$ cat src/rtl/dual_issue_scoreboard.sv
// Dual-issue stage: buffers one decoded pair, tracks in-flight destinations with a
// per-register latency countdown, and steers ready instructions onto the even/odd pipes.
module dual_issue_scoreboard #(
    parameter int REG_ADDR_WIDTH = 7,
    parameter int UNIT_ID_SIZE   = 3,
    parameter int LAT_WIDTH      = 3,
    parameter int INST_W         = 9 + UNIT_ID_SIZE + 4 * REG_ADDR_WIDTH
) (
    input  logic              clk,
    input  logic              reset,
    input  logic              flush,
    input  logic              in_valid,
    output logic              in_ready,
    input  logic [INST_W-1:0] in_inst0,
    input  logic [INST_W-1:0] in_inst1,
    output logic [INST_W-1:0] even_inst_out,
    output logic [INST_W-1:0] odd_inst_out,
    output logic [15:0]       stall_cycles,
    output logic [1:0]        fsm_state
);

    localparam int R         = REG_ADDR_WIDTH;
    localparam int REG_COUNT = 1 << REG_ADDR_WIDTH;
    localparam int POS_VALID = 0;
    localparam int POS_PIPE  = 1;
    localparam int POS_WE    = 2;
    localparam int POS_USE   = 3;
    localparam int POS_LAT   = 6;
    localparam int POS_RT    = 9 + UNIT_ID_SIZE;
    localparam int POS_RA    = POS_RT + R;
    localparam int POS_RB    = POS_RA + R;
    localparam int POS_RC    = POS_RB + R;

    typedef enum logic [1:0] {
        S_IDLE   = 2'd0,
        S_PAIR   = 2'd1,
        S_SECOND = 2'd2
    } state_t;

    state_t                state_q;
    state_t                state_d;
    logic [INST_W-1:0]     slot0;
    logic [INST_W-1:0]     slot1;
    logic [LAT_WIDTH-1:0]  cnt [REG_COUNT];

    logic                  ready0;
    logic                  ready1;
    logic                  conflict;
    logic                  issue0;
    logic                  issue1;
    logic                  all_issued;
    logic                  accept;
    logic                  wr0;
    logic                  wr1;
    logic [INST_W-1:0]     even_d;
    logic [INST_W-1:0]     odd_d;

    // Ready when no used source and (if writing) no destination is still counting down.
    function automatic logic inst_ready(input logic [INST_W-1:0] i,
                                        input logic [LAT_WIDTH-1:0] ca,
                                        input logic [LAT_WIDTH-1:0] cb,
                                        input logic [LAT_WIDTH-1:0] cc,
                                        input logic [LAT_WIDTH-1:0] ct);
        return !(i[POS_USE]   && ca != '0) &&
               !(i[POS_USE+1] && cb != '0) &&
               !(i[POS_USE+2] && cc != '0) &&
               !(i[POS_WE]    && ct != '0);
    endfunction

    // Structural or data reasons the younger instruction cannot join the older one.
    function automatic logic pair_conflict(input logic [INST_W-1:0] a,
                                           input logic [INST_W-1:0] b);
        logic [R-1:0] rt_a;
        logic         raw;
        logic         waw;
        rt_a = a[POS_RT +: R];
        raw  = a[POS_WE] && ((b[POS_USE]   && b[POS_RA +: R] == rt_a) ||
                             (b[POS_USE+1] && b[POS_RB +: R] == rt_a) ||
                             (b[POS_USE+2] && b[POS_RC +: R] == rt_a));
        waw  = a[POS_WE] && b[POS_WE] && (b[POS_RT +: R] == rt_a);
        return (a[POS_PIPE] == b[POS_PIPE]) || raw || waw;
    endfunction

    assign ready0 = inst_ready(slot0, cnt[slot0[POS_RA +: R]], cnt[slot0[POS_RB +: R]],
                               cnt[slot0[POS_RC +: R]], cnt[slot0[POS_RT +: R]]);
    assign ready1 = inst_ready(slot1, cnt[slot1[POS_RA +: R]], cnt[slot1[POS_RB +: R]],
                               cnt[slot1[POS_RC +: R]], cnt[slot1[POS_RT +: R]]);
    assign conflict = pair_conflict(slot0, slot1);

    // Handshake: a pair transfers on any edge where in_valid && in_ready && !flush;
    // in_ready is combinational and never depends on in_valid.
    assign in_ready  = (state_q == S_IDLE) || all_issued;
    assign accept    = in_valid && in_ready && !flush;
    assign fsm_state = state_q;

    always_comb begin
        issue0     = 1'b0;
        issue1     = 1'b0;
        all_issued = 1'b0;
        case (state_q)
            S_PAIR: begin
                issue0     = ready0 && !flush;
                issue1     = issue0 && slot1[POS_VALID] && ready1 && !conflict;
                all_issued = issue0 && (!slot1[POS_VALID] || issue1);
            end
            S_SECOND: begin
                issue1     = ready1 && !flush;
                all_issued = issue1;
            end
            default: begin
                issue0     = 1'b0;
                issue1     = 1'b0;
                all_issued = 1'b0;
            end
        endcase
    end

    always_comb begin
        state_d = state_q;
        if (flush) begin
            state_d = S_IDLE;
        end else if (state_q == S_IDLE || all_issued) begin
            if (accept && in_inst0[POS_VALID]) begin
                state_d = S_PAIR;
            end else if (accept && in_inst1[POS_VALID]) begin
                state_d = S_SECOND;
            end else begin
                state_d = S_IDLE;
            end
        end else if (state_q == S_PAIR && issue0) begin
            state_d = S_SECOND;
        end
    end

    // Steering by the pipe bit; both issuing implies different pipes.
    always_comb begin
        even_d = '0;
        odd_d  = '0;
        if (issue0) begin
            if (slot0[POS_PIPE]) odd_d = slot0;
            else                 even_d = slot0;
        end
        if (issue1) begin
            if (slot1[POS_PIPE]) odd_d = slot1;
            else                 even_d = slot1;
        end
    end

    assign wr0 = issue0 && slot0[POS_WE];
    assign wr1 = issue1 && slot1[POS_WE];

    always_ff @(posedge clk or posedge reset) begin
        if (reset) begin
            state_q       <= S_IDLE;
            slot0         <= '0;
            slot1         <= '0;
            even_inst_out <= '0;
            odd_inst_out  <= '0;
            stall_cycles  <= '0;
        end else begin
            state_q       <= state_d;
            even_inst_out <= even_d;
            odd_inst_out  <= odd_d;
            if (accept) begin
                slot0 <= in_inst0;
                slot1 <= in_inst1;
            end
            if (state_q != S_IDLE && !issue0 && !issue1 && stall_cycles != 16'hFFFF) begin
                stall_cycles <= stall_cycles + 16'd1;
            end
        end
    end

    // A fresh write reloads the counter; otherwise every busy register counts down.
    always_ff @(posedge clk or posedge reset) begin
        if (reset) begin
            for (int r = 0; r < REG_COUNT; r++) begin
                cnt[r] <= '0;
            end
        end else begin
            for (int r = 0; r < REG_COUNT; r++) begin
                if (wr0 && slot0[POS_RT +: R] == R'(r)) begin
                    cnt[r] <= slot0[POS_LAT +: LAT_WIDTH];
                end else if (wr1 && slot1[POS_RT +: R] == R'(r)) begin
                    cnt[r] <= slot1[POS_LAT +: LAT_WIDTH];
                end else if (cnt[r] != '0) begin
                    cnt[r] <= cnt[r] - 1'b1;
                end
            end
        end
    end

endmodule

$ cat config.mk
export PLATFORM = asap7
export DESIGN_NAME = dual_issue_scoreboard
export DESIGN_NICKNAME = d
export VERILOG_FILES = /design/src/rtl/dual_issue_scoreboard.sv
export SDC_FILE = /design/constraint.sdc
export NUM_CORES = 2
export LEC_CHECK = 0
export BUFFER_PORTS_ARGS = -buffer_cell BUFx2_ASAP7_75t_R
export CAP_MARGIN = 20
export CORE_AREA = 1 1 36.5 36.7
export CORNER = TC
export DETAILED_ROUTE_END_ITERATION = 10
export DIE_AREA = 0 0 37.5 37.7
export PLACE_DENSITY = 0.88
export SYNTH_ARGS = -nofsm -noshare
export SYNTH_HDL_FRONTEND = slang
export SYNTH_SLANG_ARGS = --single-unit
$ cat constraint.sdc
# times in ps, capacitances in fF
create_clock -name clk -period 3020 [get_ports clk]
set_clock_uncertainty 10 [all_clocks]
set_input_delay 151 -clock clk [delete_from_list [all_inputs] [get_ports clk]]
set_output_delay 151 -clock clk [all_outputs]
set_load 1 [all_outputs]
==> impl_metrics.tcl <==
set metrics [dict create \
    fmax_mhz 871 \
    relSlewSlack -0.0684 \
    yosysSeqAreaShare 0.263 \
    hold_ws_ps 28.2 \
    grt_pass1_wl_mm 48.2 \
    min_path_type "in2async" \
    vias 83800 \
    yosysTopAreaCell "DFFASRHQNx1" \
    cap_violations 0 \
    die_x_um 37.5 \
    worst_slew_pin_slew_ps 342 \
    placed_cells 7161 \
    rsz0062_at_grt "false" \
    port-buffer-count 181 \
    ios 183 \
    ys_ff_latch 561 \
    crit_required_ps 2859 \
    yosys_most_used_dff "DFFASRHQNx1" \
    die_area_um2 1410 \
    setup_tns_ps 0 \
    crit_chain "BUFx6f > INVx2 > BUFx3 > AND2x2 > OA211x2 > OR5x1 > OA221x2 > OR3x1 > OA31x2 > AO211x2 > OR3x1 > AO21x2 > BUFx3 > NAND2x1 > BUFx2" \
    path_max_fanout 59 \
    firstDrtPassIters 9 \
    period_share 0.380 \
    rows 131 \
    postCtsSetupBuffers 0 \
    synth_area_leaders "DFFASRHQNx1 (26%), OA211x2 (8.2%), NAND2x1 (7.6%), BUFx2 (6.5%), AO21x1 (5.9%)" \
    cts_num_sinks 561 \
    holdBufCountCts 0 \
    routed_wl_mm 36.8 \
    ir_worst_vdd_v 0.00102 \
    cts_tree "built" \
    grt_pass1_vias 66500 \
    cts_buffers 31 \
    cp_top_family "simple AND/OR/NAND/NOR gates" \
    seqCellArea_um2 213 \
    drive_gt1_frac 0.290 \
    clock_path_buffers 3 \
    postCtsResizedCells 0 \
    synth.distinct_cells 48 \
    cts-htree-levels 1 \
    wl_per_cell_um 5.09 \
    die_h_um 37.7 \
    final_nets 6953 \
    synth.cell_area_um2 810 \
    cp-start-kind "register" \
    grt_max_degree 130 \
    ys_warn_count 1 \
    synthArstFlopShare 1.00 \
    dp_hpwl_mm 24.1 \
    preCtsSetupSlack_ps 1969 \
    ant_nets 0 \
    synthCells 6777 \
    grt_overflow 0 \
    synthToLayoutAreaGrowth_pct 1.62 \
    design.core.area_um2 1250 \
    status "complete, but fails checks" \
    num-fill-cells 6300 \
    violations "slew limit" \
    setup_violations 0 \
    arrival_ps 987 \
    yosysMostFrequentCell "BUFx2" \
    critPathMaxStageDelay_ps 123 \
    dr.first_iter.drc_count 4757 \
    vias_per_cell 11.6 \
    multi_input_comb_area_um2 517 \
    slowest_stage "DFFASRHQNx1" \
    syn_area_per_cell_um2 0.120 \
    powerDensity_nw_per_um2 1790 \
    initial_core_util 0.647 \
    cp-end-kind "output port" \
    yosys.area.top_type_share 0.263 \
    power_uw 1470 \
    hold_violations 0 \
    insertedDiodeCount 0 \
    place_congestion 0.836 \
    groute.usage.overall 0.293 \
    drc 0 \
    cp_num_buf_inv 5 \
    insertion_delay_ps 127 \
    worst-setup-path-type "reg2out" \
    layout.cells.non_filler 7220 \
    p_leak_uw 0.613 \
    fin_crit_ps 1148 \
    synth_common_cells "BUFx2 (726), NAND2x1 (707), OA211x2 (569)" \
    maxSlewViolCount 39 \
    cts_root_buf "BUFx8" \
    setup_ws_ps 1872 \
    clkTransAtPathRegs_ps 20 \
]
metrics by stage:
stage | area [µm²] | util
after global placement | 809 | 0.645
after floorplan | 835 | -
final | 823 | 0.657
after global routing | 823 | 0.657
after detailed placement | 809 | 0.645
after CTS | 822 | 0.656
cells in the final DEF (no fill, tap or decap), types with 48 or more instances in the layout:
cell / n
AO32x1: 228
OR2x2: 179
XNOR2x2: 55
AOI21x1: 112
OR3x1: 254
INVx1: 440
NAND2x1: 707
DFFASRHQNx1: 561
OA211x2: 569
AOI211x1: 101
OR4x1: 97
AO221x1: 114
OAI22x1: 68
TIEHIx1: 561
BUFx3: 86
AND3x1: 534
BUFx2: 183
OAI21x1: 74
AO21x1: 541
NOR2x1: 180
OA21x2: 258
AND2x2: 398
OR5x1: 48
AND4x1: 122
registers in the layout, indices dropped and copies added, names as in the netlist:
| signal | count |
|---|---|
| fsm_state | 2 |
| stall_cycles | 16 |
| slot0 | 40 |
| slot1 | 40 |
| cnt | 384 |
| odd_inst_out | 40 |
| even_inst_out | 39 |
routing by layer:
metal	vias up	track usage	wire length, µm	part of all wire
M7	-	0.0105	257	0.0070
M5	1178	0.217	5150	0.14
M1	24300	-	-	-
M6	165	0.0107	1110	0.030
M3	14300	0.478	13500	0.37
M2	39200	0.503	6640	0.18
M4	4628	0.276	10100	0.27
layout make-up:
cell class / instances / area share
Multi-Input combinational cell: 4956 / 0.628
Sequential cell: 561 / 0.258
Timing Repair Buffer: 290 / 0.0305
Clock inverter: 18 / 0.00340
Clock buffer: 38 / 0.0129
Inverter: 467 / 0.0254
Tie cell: 562 / 0.0299
Tap cell: 328 / 0.0116
power breakdown:
| group | switching [µW] | internal [µW] |
|---|---|---|
| combinational | 534 | 432 |
| sequential | 113 | 225 |
| clock | 90.3 | 78.4 |
final timing paths:
kind	startpoint	endpoint	slack (ps)	cells past startpoint
max	slot0[12]$_DFFE_PP0P_	in_ready	1872	15
min	reset	odd_inst_out[0]$_DFF_PP0_	28	2
max reg2reg	slot0[12]$_DFFE_PP0P_	cnt[14]$_DFFE_PP0P_	1887	16
min reg2reg	slot0[3]$_DFFE_PP0P_	odd_inst_out[3]$_DFF_PP0_	44	1
max in group asynchronous	reset	cnt[133]$_DFFE_PP0P_	2496	5
min in group clk	in_inst1[11]	slot1[11]$_DFFE_PP0P_	42	2
logic make-up after synthesis:
group,synth area share
and+or+nand+nor,0.293
AOI/OAI and AO/OA,0.327
buffers and inverters,0.0992
DFF,0.263
xor gates and xnor gates,0.0176
other,0.000108
Note: power is estimated with default switching activity, not from simulation.
